===== config.mk =====
export PLATFORM = ihp-sg13g2
export DESIGN_NAME = btn_conditioner
export DESIGN_NICKNAME = d
export VERILOG_FILES = /design/src/rtl/btn_conditioner.sv
export SDC_FILE = /design/constraint.sdc
export NUM_CORES = 1
export LEC_CHECK = 0
export ABC_AREA = 1
export BUFFER_PORTS_ARGS = -buffer_cell sg13g2_buf_2
export CAP_MARGIN = 30
export CORE_UTILIZATION = 52
export DETAILED_ROUTE_END_ITERATION = 6
export GPL_TIMING_DRIVEN = 0
export PLACE_DENSITY = 0.77
export SLEW_MARGIN = 25
export SYNTH_ARGS = -nofsm -noshare
export SYNTH_HDL_FRONTEND = slang
export SYNTH_SLANG_ARGS = --single-unit

===== constraint.sdc =====
create_clock -name clk_raw -period 1.6 [get_ports clk_raw]
set_input_delay 0.24 -clock clk_raw [delete_from_list [all_inputs] [get_ports clk_raw]]
set_output_delay 0.24 -clock clk_raw [all_outputs]
set_load 0.05 [all_outputs]

===== src/rtl/btn_conditioner.sv =====
`default_nettype none
// +----------------------------------------------------------------------------+
// | Module      : btn_conditioner                                              |
// | Description : Push-button conditioner. Synchronises the raw pin, debounces |
// |               it and emits a debounced level, one-cycle press/release      |
// |               strobes and a wrapping press counter. With BTN_LONG_PRESS_EN |
// |               defined, a one-cycle long-press strobe is also produced;     |
// |               otherwise long_pulse is tied low.                            |
// | Ports       : clk_raw       - oscillator clock, rising edge               |
// |               rst_n         - synchronous active-low reset                |
// |               btn_pin       - raw asynchronous button pin                 |
// |               btn_level     - debounced pressed state (1 = pressed)       |
// |               press_pulse   - one-cycle strobe on committed press         |
// |               release_pulse - one-cycle strobe on committed release       |
// |               long_pulse    - one-cycle strobe after a long hold          |
// |               press_count   - committed presses, modulo 2^C_PCNT_W        |
// | Revision    : 1.0 - initial release                                        |
// +----------------------------------------------------------------------------+
module btn_conditioner #(
    parameter int C_DEBOUNCE_CNT = 1_000_000,
    parameter int C_LONG_CNT     = 100_000_000,
    parameter int C_ACTIVE_HIGH  = 1,
    parameter int C_PCNT_W       = 8
) (
    input  logic                clk_raw,
    input  logic                rst_n,
    input  logic                btn_pin,
    output logic                btn_level,
    output logic                press_pulse,
    output logic                release_pulse,
    output logic                long_pulse,
    output logic [C_PCNT_W-1:0] press_count
);

    localparam int               CNT_W    = $clog2(C_DEBOUNCE_CNT + 1);
    localparam logic [CNT_W-1:0] DEB_LAST = CNT_W'(C_DEBOUNCE_CNT);
    localparam logic [CNT_W-1:0] CNT_ONE  = CNT_W'(1);

    typedef enum logic [1:0] {
        ST_RELEASED     = 2'd0,
        ST_PRESS_WAIT   = 2'd1,
        ST_PRESSED      = 2'd2,
        ST_RELEASE_WAIT = 2'd3
    } state_t;

    state_t                state;
    state_t                next_state;
    logic [CNT_W-1:0]      cnt;
    logic [CNT_W-1:0]      cnt_next;
    logic                  level_next;
    logic                  press_next;
    logic                  release_next;
    logic [C_PCNT_W-1:0]   count_next;

    logic                  pin_pol;
    logic                  s1;
    logic                  s2;

    // Polarity is normalised before the synchroniser so everything downstream
    // sees 1 = pressed.
    assign pin_pol = (C_ACTIVE_HIGH != 0) ? btn_pin : ~btn_pin;

    always_ff @(posedge clk_raw) begin
        if (!rst_n) begin
            s1 <= 1'b0;
            s2 <= 1'b0;
        end else begin
            s1 <= pin_pol;
            s2 <= s1;
        end
    end

    // State, debounce counter and all outputs are registered together.
    always_ff @(posedge clk_raw) begin
        if (!rst_n) begin
            state         <= ST_RELEASED;
            cnt           <= '0;
            btn_level     <= 1'b0;
            press_pulse   <= 1'b0;
            release_pulse <= 1'b0;
            press_count   <= '0;
        end else begin
            state         <= next_state;
            cnt           <= cnt_next;
            btn_level     <= level_next;
            press_pulse   <= press_next;
            release_pulse <= release_next;
            press_count   <= count_next;
        end
    end

    // The WAIT states count agreeing samples; the first one is counted on
    // entry, so a commit needs C_DEBOUNCE_CNT+1 consecutive samples.
    always_comb begin
        next_state   = state;
        cnt_next     = cnt;
        level_next   = btn_level;
        press_next   = 1'b0;
        release_next = 1'b0;
        count_next   = press_count;
        case (state)
            ST_RELEASED: begin
                if (s2) begin
                    next_state = ST_PRESS_WAIT;
                    cnt_next   = CNT_ONE;
                end else begin
                    cnt_next   = '0;
                end
            end
            ST_PRESS_WAIT: begin
                if (!s2) begin
                    next_state = ST_RELEASED;
                    cnt_next   = '0;
                end else if (cnt == DEB_LAST) begin
                    next_state = ST_PRESSED;
                    level_next = 1'b1;
                    press_next = 1'b1;
                    count_next = press_count + C_PCNT_W'(1);
                    cnt_next   = '0;
                end else begin
                    cnt_next   = cnt + CNT_ONE;
                end
            end
            ST_PRESSED: begin
                if (!s2) begin
                    next_state = ST_RELEASE_WAIT;
                    cnt_next   = CNT_ONE;
                end else begin
                    cnt_next   = '0;
                end
            end
            ST_RELEASE_WAIT: begin
                if (s2) begin
                    next_state = ST_PRESSED;
                    cnt_next   = '0;
                end else if (cnt == DEB_LAST) begin
                    next_state   = ST_RELEASED;
                    level_next   = 1'b0;
                    release_next = 1'b1;
                    cnt_next     = '0;
                end else begin
                    cnt_next     = cnt + CNT_ONE;
                end
            end
            default: begin
                next_state = ST_RELEASED;
                cnt_next   = '0;
            end
        endcase
    end

`ifdef BTN_LONG_PRESS_EN
    localparam int                HOLD_W    = $clog2(C_LONG_CNT + 1);
    localparam logic [HOLD_W-1:0] HOLD_LAST = HOLD_W'(C_LONG_CNT);

    logic [HOLD_W-1:0] hold_cnt;

    // The timer runs while the debounced level is high (PRESSED or a pending
    // release) and saturates at C_LONG_CNT, so one hold yields one strobe.
    // A bounce back from RELEASE_WAIT to PRESSED keeps the accumulated time.
    always_ff @(posedge clk_raw) begin
        if (!rst_n) begin
            hold_cnt   <= '0;
            long_pulse <= 1'b0;
        end else begin
            long_pulse <= 1'b0;
            if ((next_state == ST_RELEASED) ||
                (state == ST_PRESS_WAIT && next_state == ST_PRESSED)) begin
                hold_cnt <= '0;
            end else if ((state == ST_PRESSED || state == ST_RELEASE_WAIT) &&
                         (hold_cnt != HOLD_LAST)) begin
                hold_cnt   <= hold_cnt + HOLD_W'(1);
                long_pulse <= (hold_cnt == HOLD_LAST - HOLD_W'(1));
            end
        end
    end
`else
    assign long_pulse = 1'b0;
`endif

endmodule
`default_nettype wire


==> qor.yml, run 1 <==
finalWorstSetupSlack_ns: -0.0965
final_cell_mix: "buf_1 (44), tiehi (35), dfrbpq_1 (33)"
yosys_warnings: 1
min_path_type: "in -> reg"
antenna_left: 0
synth-seq-area-share_pct: 56.8
drv_cap: 0
setup.worst_path.class: "reg -> reg"
grt_pass1_vias: 1488
cts.sinks: 35
vias: 1572
num_antenna_cells: 0
r2r_setup_slack_ns: -0.1
die_w_microns: 111
dp_hpwl_microns: 3270
drv_slew: 0
final_layout_size_suffix_gt1_share_pct: 19.9
cts.clk_slew.worst_paths_ns: 0.05
clock_latency_ns: 0.23
portBuffers: 12
synth_xor_area_share_pct: 0.961
fmax_mhz: 589
numCtsBuffers: 9
grt_max_degree: 9
htree_levels: 3
wl_metal2_microns: 3170
min_period_ns: 1.70
finalSetupViolCount: 5
clockBufferDepth: 2
finClkSkew_ns: 0.00895
rsz0062_at_grt: "true"
wl_metal3_microns: 2220
power_mw: 1.63
nets: 302
layout_commonest_cell: "buf_1"
antenna_found_initial: 0
status: "finished with violations"
drcViolationCount: 0
yosys.area_share.simple_pct: 32.3
critPathLaunchType: "register"
cp.arrival_ns: 1.80
fin_worst_hold_slack_ns: 0.166
io_pins: 15
end_kind: "register"
core_sq_um: 5450
fp.dieH_microns: 111
synth_comb_area_leader: "simple AND/OR/NAND/NOR gates"
cts_tree: "done"
rows: 19
synthDistinctLibCells: 24
muxShareOfSynthArea_pct: 0
relSlewSlack_pct: 91.2
ys_seq_elements: 35
syn_area_sq_um: 3020
critical_path_required_ns: 1.70
worstPathMaxFanout: 2
globalplace.congestion: 0.484
grt_usage_pct: 6.42
grt_pass1_wl_microns: 8500
tightestPinTransition_ns: 0.221
grt-ovfl-total: 0
ir_worst_vdd_mv: 3.88
wl_per_cell_microns: 18.9
cts_root_buffer: "buf_4"
vias_per_cell: 5.21
avgSynthCellArea_sq_um: 15.6
fp.dieArea_sq_um: 12400
p_per_area_nw_per_um2: 407
violations: "setup timing"
initial_core_util_pct: 55.5
initialDrtViolationCount: 135
synth_compound_area_share_pct: 3.30
wl_microns: 5720
syn_to_final_growth_pct: 32.7
drv_fanout: 0
taps: 0
leakagePower_nw: 110
firstDrtPassIters: 4
hold_viol: 0
syn_inst: 194
fin_crit_sh_pct: 106
wl_metal4_microns: 325
power by group:
part | total, mW | internal [mW] | switching (mW)
Clock | 0.420 | 0.215 | 0.205
Combinational | 0.0244 | 0.00398 | 0.0204
Sequential | 1.19 | 1.19 | 0.00126
Total | 1.63 | 1.40 | 0.226
synthesized netlist by cell type:
cell       n  area (sq um)
inv_1     29           158
nor2_1    35           254
dfrbpq_1  35          1710
nand3b_1   1          12.7
nand2_2    2          21.8
o21ai_1    4          36.3
nor4_1     2          21.8
nor2b_2    1          12.7
nand3_1   13           118
nor3_1    23           209
and2_1     2          18.1
inv_2      1          7.26
nand2b_2   1          14.5
buf_1      3          21.8
nand2b_1   1          9.07
nand2_1   16           116
nor2_2     1          10.9
tielo      1          7.26
nor3_2     4          65.3
xnor2_1    2          29.0
nor2b_1    3          27.2
a21oi_1    7          63.5
tiehi      1          7.26
nand4_1    6          65.3
cell families after synthesis:
kind of cell | count (synthesis)
compound gates | 11
xor+xnor | 2
buf+inv | 33
flops | 35
other cells | 2
simple gates | 111
critical path, stage by stage (launching register included):
cell	delay (ns)
dfrbpq_2	0.20
nand2_2	0.07
nor3_2	0.13
nand4_1	0.17
buf_1	0.11
buf_1	0.07
buf_1	0.07
buf_1	0.06
buf_1	0.06
buf_1	0.06
buf_1	0.07
buf_1	0.06
buf_1	0.06
buf_1	0.07
buf_1	0.06
buf_2	0.08
nor2_2	0.06
nor2_1	0.04
nor3_1	0.07
sequential cells by signal, indices dropped and copies added (netlist names):
register / flops
cnt: 20
btn_level: 1
press_count: 8
state: 2
s1: 1
press_pulse: 1
s2: 1
release_pulse: 1
worst paths after layout:
| check | from | end | cells after the start |
|---|---|---|---|
| min reg2reg | s1 | s2 | 2 |
| max | cnt[0] | cnt[8] | 18 |
| min | btn_pin | s1 | 3 |
| max reg2reg | cnt[0] | cnt[8] | 18 |
final cells by class:
type	count	area (sq um)
Sequential cell	35	1720
Multi-Input combinational cell	124	1190
Buffer	3	21.8
Fill cell	244	1440
Timing Repair Buffer	60	490
Clock buffer	9	131
Clock inverter	5	27.2
Tie cell	36	261
Inverter	30	172
what timing repair did:
item                                    4_1_cts  5_1_grt
resized for setup                             5       25
cloned                                        0        0
pin swaps                                     8       14
endpoints found under the setup margin        7       13
hold buffers                                  0        0
setup buffers                                32       22
stage by stage:
| step | setup TNS (ns) | cells | utilization [%] | setup WS [ns] | cell area [sq um] |
|---|---|---|---|---|---|
| 3_3_place_gp | -0.517 | 240 | 62.0 | -0.179 | 3380 |
| 6_report | -0.225 | 302 | 73.6 | -0.0965 | 4010 |
| 2_1_floorplan | 0 | 228 | - | 0.0296 | 3270 |
| 4_1_cts | -0.0139 | 288 | 69.8 | -0.0139 | 3800 |
| 5_1_grt | -1.78 | 302 | 73.6 | -0.244 | 4010 |
| 3_5_place_dp | -0.714 | 242 | 62.3 | -0.208 | 3390 |
metal layers:
layer,vias to the layer above,share of wire (%),GRT usage (%)
Metal1,833,-,-
Metal2,676,55,17.7
Metal3,63,39,9.09
Metal4,0,5.7,0
Metal5,-,0,0
(Power assumes the default switching activity.)
==> inputs of run 2 (changes only) <==
--- a/config.mk
+++ b/config.mk
@@ -8,6 +8,7 @@
 export ABC_AREA = 1
 export BUFFER_PORTS_ARGS = -buffer_cell sg13g2_buf_2
 export CAP_MARGIN = 30
+export CORE_ASPECT_RATIO = 1.1
 export CORE_UTILIZATION = 52
 export DETAILED_ROUTE_END_ITERATION = 6
 export GPL_TIMING_DRIVEN = 0
==> qor.yml, run 2 (synthesis results as in run 1) <==
status: "finished, final reports clean"
nets: 292
drv_fanout: 0
drv_cap: 0
fin_crit_sh_pct: 98.2
wl_metal2_microns: 2970
layout_commonest_cell: "buf_1"
critical_path_required_ns: 1.69
tns_ns: 0
largest_reg_flops: 20
hold_viol: 0
clockBufferDepth: 2
largest_register: "cnt"
cts_tree: "done"
grt_pass1_vias: 1468
drv_slew: 0
fmax_mhz: 636
syn_to_final_growth_pct: 30.2
grt_usage_pct: 6.25
drcViolationCount: 0
vias: 1460
finClkSkew_ns: 0.00460
min_period_ns: 1.57
core_sq_um: 5440
portBuffers: 12
multiInputGateArea_sq_um: 1200
ir_worst_vdd_mv: 5.56
cp.arrival_ns: 1.66
fill_cells: 257
leakagePower_nw: 112
critPathLaunchType: "register"
relSlewSlack_pct: 90.9
firstDrtPassIters: 4
rsz0062_at_grt: "true"
final_layout_size_suffix_gt1_share_pct: 22.6
clock_latency_ns: 0.22
globalplace.congestion: 0.466
wl_metal3_microns: 1960
grt_pass1_wl_microns: 8190
num_antenna_cells: 0
finalSetupViolCount: 0
rows: 20
initialDrtViolationCount: 93
cts_root_buffer: "buf_4"
fp.dieH_microns: 115
worstPathMaxFanout: 3
antenna_left: 0
fin_worst_hold_slack_ns: 0.168
initial_core_util_pct: 55.5
cts.clk_slew.worst_paths_ns: 0.04
numCtsBuffers: 9
p_per_area_nw_per_um2: 412
final_cell_mix: "buf_1 (37), tiehi (35), nor2_1 (30)"
vias_per_cell: 5.00
fp.dieArea_sq_um: 12400
taps: 0
grt_max_degree: 9
grt-ovfl-total: 0
hp-start: "btn_pin"
reg2reg_from: "cnt[0]"
antenna_found_initial: 0
setup.worst_path.class: "reg -> reg"
end_kind: "register"
wl_per_cell_microns: 17.4
htree_levels: 3
cts.sinks: 35
die_w_microns: 108
dp_hpwl_microns: 3240
seq_area_sq_um: 1730
wl_microns: 5070
power_mw: 1.62
top_regs: "cnt: 20 flops, press_count: 8 flops, state: 2 flops"
postLayoutCoreUtil_pct: 72.3
top_layer: "Metal4"
critPathLaunch: "cnt[0]"
wl_metal4_microns: 140
min_path_type: "in -> reg"
ctsHoldBuffers: 0
io_pins: 15
tightestPinTransition_ns: 0.227
run 2: layout make-up:
type | instances | share of cell area, %
Sequential cell | 35 | 43.9
Multi-Input combinational cell | 124 | 30.4
Timing Repair Buffer | 50 | 9.96
Tie cell | 36 | 6.64
Inverter | 30 | 4.47
Clock buffer | 9 | 3.32
Clock inverter | 5 | 0.692
Buffer | 3 | 0.554
run 2: routing by layer:
metal	vias up	global-route usage, %
Metal1	815	-
Metal2	613	16.7
Metal3	32	9.15
Metal4	0	0
Metal5	-	0
run 2: worst paths after layout:
kind                   to  cells after the start  slack, ns
setup reg to reg  cnt[17]                     12       0.03
hold / removal         s1                      3       0.17
hold reg to reg        s2                      2       0.26
setup / recovery  cnt[17]                     12       0.03
run 2: report_power, final:
group,internal (mW),switching (mW)
registers,1.19,0.00117
clock network,0.215,0.196
logic,0.00387,0.0200
total,1.40,0.217
run 2: critical path, cell delays in order (launching register included):
cell and delay [ns]:
dfrbpq_2 0.19, nand2_2 0.06, nor3_2 0.11, nand4_1 0.18, nor3_2 0.13, nand3_1 0.13, nor3_2 0.10, nand3_1 0.15
buf_2 0.12, nor2_2 0.06, and2_1 0.10, nor2_1 0.04, nor3_1 0.07
run 2: repair_timing:
action	4_1_cts	5_1_grt
hold endpoints to repair	0	0
gates resized for setup	4	31
setup buffers	33	13
endpoints found under the setup margin	7	18
pin swaps	8	18
run 2: metrics by stage:
| step | cell area, sq um | instances | worst slack [ns] |
|---|---|---|---|
| 2_1_floorplan | 3270 | 228 | 0.0296 |
| 3_3_place_gp | 3380 | 240 | -0.185 |
| 3_5_place_dp | 3390 | 242 | -0.217 |
| 4_1_cts | 3810 | 289 | -0.0100 |
| 5_1_grt | 3930 | 292 | -0.147 |
| 6_report | 3930 | 292 | 0.0284 |
==> inputs of run 3 (changes only) <==
--- a/config.mk
+++ b/config.mk
@@ -8,11 +8,13 @@
 export ABC_AREA = 1
 export BUFFER_PORTS_ARGS = -buffer_cell sg13g2_buf_2
 export CAP_MARGIN = 30
+export CELL_PAD_IN_SITES_DETAIL_PLACEMENT = 1
+export CELL_PAD_IN_SITES_GLOBAL_PLACEMENT = 1
 export CORE_ASPECT_RATIO = 1.1
-export CORE_UTILIZATION = 52
+export CORE_UTILIZATION = 42
 export DETAILED_ROUTE_END_ITERATION = 6
 export GPL_TIMING_DRIVEN = 0
-export PLACE_DENSITY = 0.77
+export PLACE_DENSITY = 0.78
 export SLEW_MARGIN = 25
 export SYNTH_ARGS = -nofsm -noshare
 export SYNTH_HDL_FRONTEND = slang
==> qor.yml, run 3 (synthesis results as in run 1) <==
cts_tree: "done"
drv_slew: 0
portBuffers: 12
final_layout_size_suffix_gt1_share_pct: 21.1
crit_family: "simple AND/OR/NAND/NOR gates"
final_cell_mix: "buf_1 (37), tiehi (35), nor2_1 (30)"
grt_pass1_wl_microns: 8750
rsz0062_at_grt: "true"
globalplace.congestion: 0.474
wl_microns: 5690
reg2reg_from: "cnt[0]"
initialDrtViolationCount: 83
cts.clk_slew.worst_paths_ns: 0.04
status: "finished with violations"
cts.sinks: 35
finClkSkew_ns: 0.00565
critPathLaunch: "cnt[0]"
rows: 23
fp.dieH_microns: 124
rr_worst_depth: 12
firstDrtPassIters: 4
postLayoutCoreUtil_pct: 56.0
crit_top_cell: "nor3_2"
grt_pass1_vias: 1478
largest_register: "cnt"
wl_per_cell_microns: 19.7
seq_area_sq_um: 1730
end_kind: "register"
power_mw: 1.64
worstPathMaxFanout: 3
ir_worst_vdd_mv: 6.17
violations: "setup timing"
cts_root_buffer: "buf_4"
critPathCapture: "cnt[17]"
min_period_ns: 1.61
nets: 289
grt_max_degree: 9
die_w_microns: 116
drv_cap: 0
clockBufferDepth: 2
tightestPinTransition_ns: 0.242
fp.dieArea_sq_um: 14400
finalSetupViolCount: 1
finalWorstSetupSlack_ns: -0.00807
antenna_found_initial: 0
core_sq_um: 6970
path_cells: "nand2_2, nor3_2, nand4_1, nor3_2, nand3_1, nor3_2, nand3_1, buf_1, nor2_2, and2_1, nor2_2, nor3_2"
clock_latency_ns: 0.22
max_stage_delay_ns: 0.20
drv_fanout: 0
drcViolationCount: 0
worst-path-stages: 12
fill_cells: 492
vias_per_cell: 4.98
dp_hpwl_microns: 3800
slowest_stage: "dfrbpq_2"
antenna_left: 0
layout_commonest_cell: "buf_1"
setup.worst_path.class: "reg -> reg"
cp.arrival_ns: 1.70
taps: 0
critPathLaunchType: "register"
fin_crit_sh_pct: 101
io_pins: 15
hold_depth: 3
leakagePower_nw: 175
num_antenna_cells: 0
vias: 1438
htree_levels: 3
syn_to_final_growth_pct: 29.1
critical_path_required_ns: 1.69
r2r_setup_slack_ns: -0.008
ctsHoldBuffers: 0
grt-ovfl-total: 0
fmax_mhz: 622
relSlewSlack_pct: 90.3
p_per_area_nw_per_um2: 421
top_regs: "cnt: 20 flops, press_count: 8 flops, state: 2 flops"
min_path_type: "in -> reg"
numCtsBuffers: 9
r2r_end: "cnt[17]"
multiInputGateArea_sq_um: 1190
initial_core_util_pct: 43.3
largest_reg_flops: 20
hold_viol: 0
grt_usage_pct: 5.59
critPathBufInv: 1
run 3: cell types whose count changed in the layout (fill, tap and decap cells not counted), sizes merged:
cell	change
buf	-3
run 3: per-layer routing:
| layer | GRT usage [%] | up-vias | part of all wire (%) | wire length, microns |
|---|---|---|---|---|
| Metal2 | 15.5 | 613 | 60 | 3430 |
| Metal3 | 7.89 | 18 | 39 | 2210 |
| Metal5 | 0 | - | 0 | 0 |
| Metal4 | 0 | 0 | 1.0 | 57 |
| Metal1 | - | 807 | - | - |
run 3: layout make-up:
cell class                 instances  share of cell area (%)
inverter                          30                    4.47
clock inverter                     5                   0.698
buffer                             3                   0.558
sequential                        35                    44.3
timing repair buffer              47                    9.49
clock buffer                       9                    3.35
tie                               36                    6.70
multi-input combinational        124                    30.4
run 3: worst min path at each step:
stage                 start  endpoint
CTS                 btn_pin        s1
global route        btn_pin        s1
floorplan                s1        s2
finish              btn_pin        s1
global placement         s1        s2
detailed placement       s1        s2
run 3: report_power, final:
part,internal (mW),switching [mW],total [mW]
clock,0.215,0.214,0.429
combinational,0.00389,0.0206,0.0245
sequential,1.19,0.00122,1.19
total,1.40,0.236,1.64
run 3: repair_timing:
action	4_1_cts	5_1_grt
pin swaps	9	24
endpoints found under the setup margin	9	14
resized for setup	8	22
setup buffers	20	18
run 3: through the flow:
step / std cells / setup slack (ns) / TNS, ns / area, sq um / hold slack [ns]
finish: 289 / -0.00807 / -0.00807 / 3900 / 0.172
detailed placement: 242 / -0.281 / -1.21 / 3390 / 0.247
floorplan: 228 / 0.0296 / 0 / 3270 / 0.241
global route: 289 / -0.199 / -0.897 / 3900 / 0.163
global placement: 240 / -0.239 / -0.849 / 3380 / 0.246
CTS: 276 / -0.0779 / -0.154 / 3730 / 0.158
run 3: worst register-to-register path: stages (launching register included):
cell	delay (ns)
dfrbpq_2	0.20
nand2_2	0.06
nor3_2	0.11
nand4_1	0.16
nor3_2	0.12
nand3_1	0.13
nor3_2	0.10
nand3_1	0.16
buf_1	0.12
nor2_2	0.09
and2_1	0.13
nor2_2	0.04
nor3_2	0.06
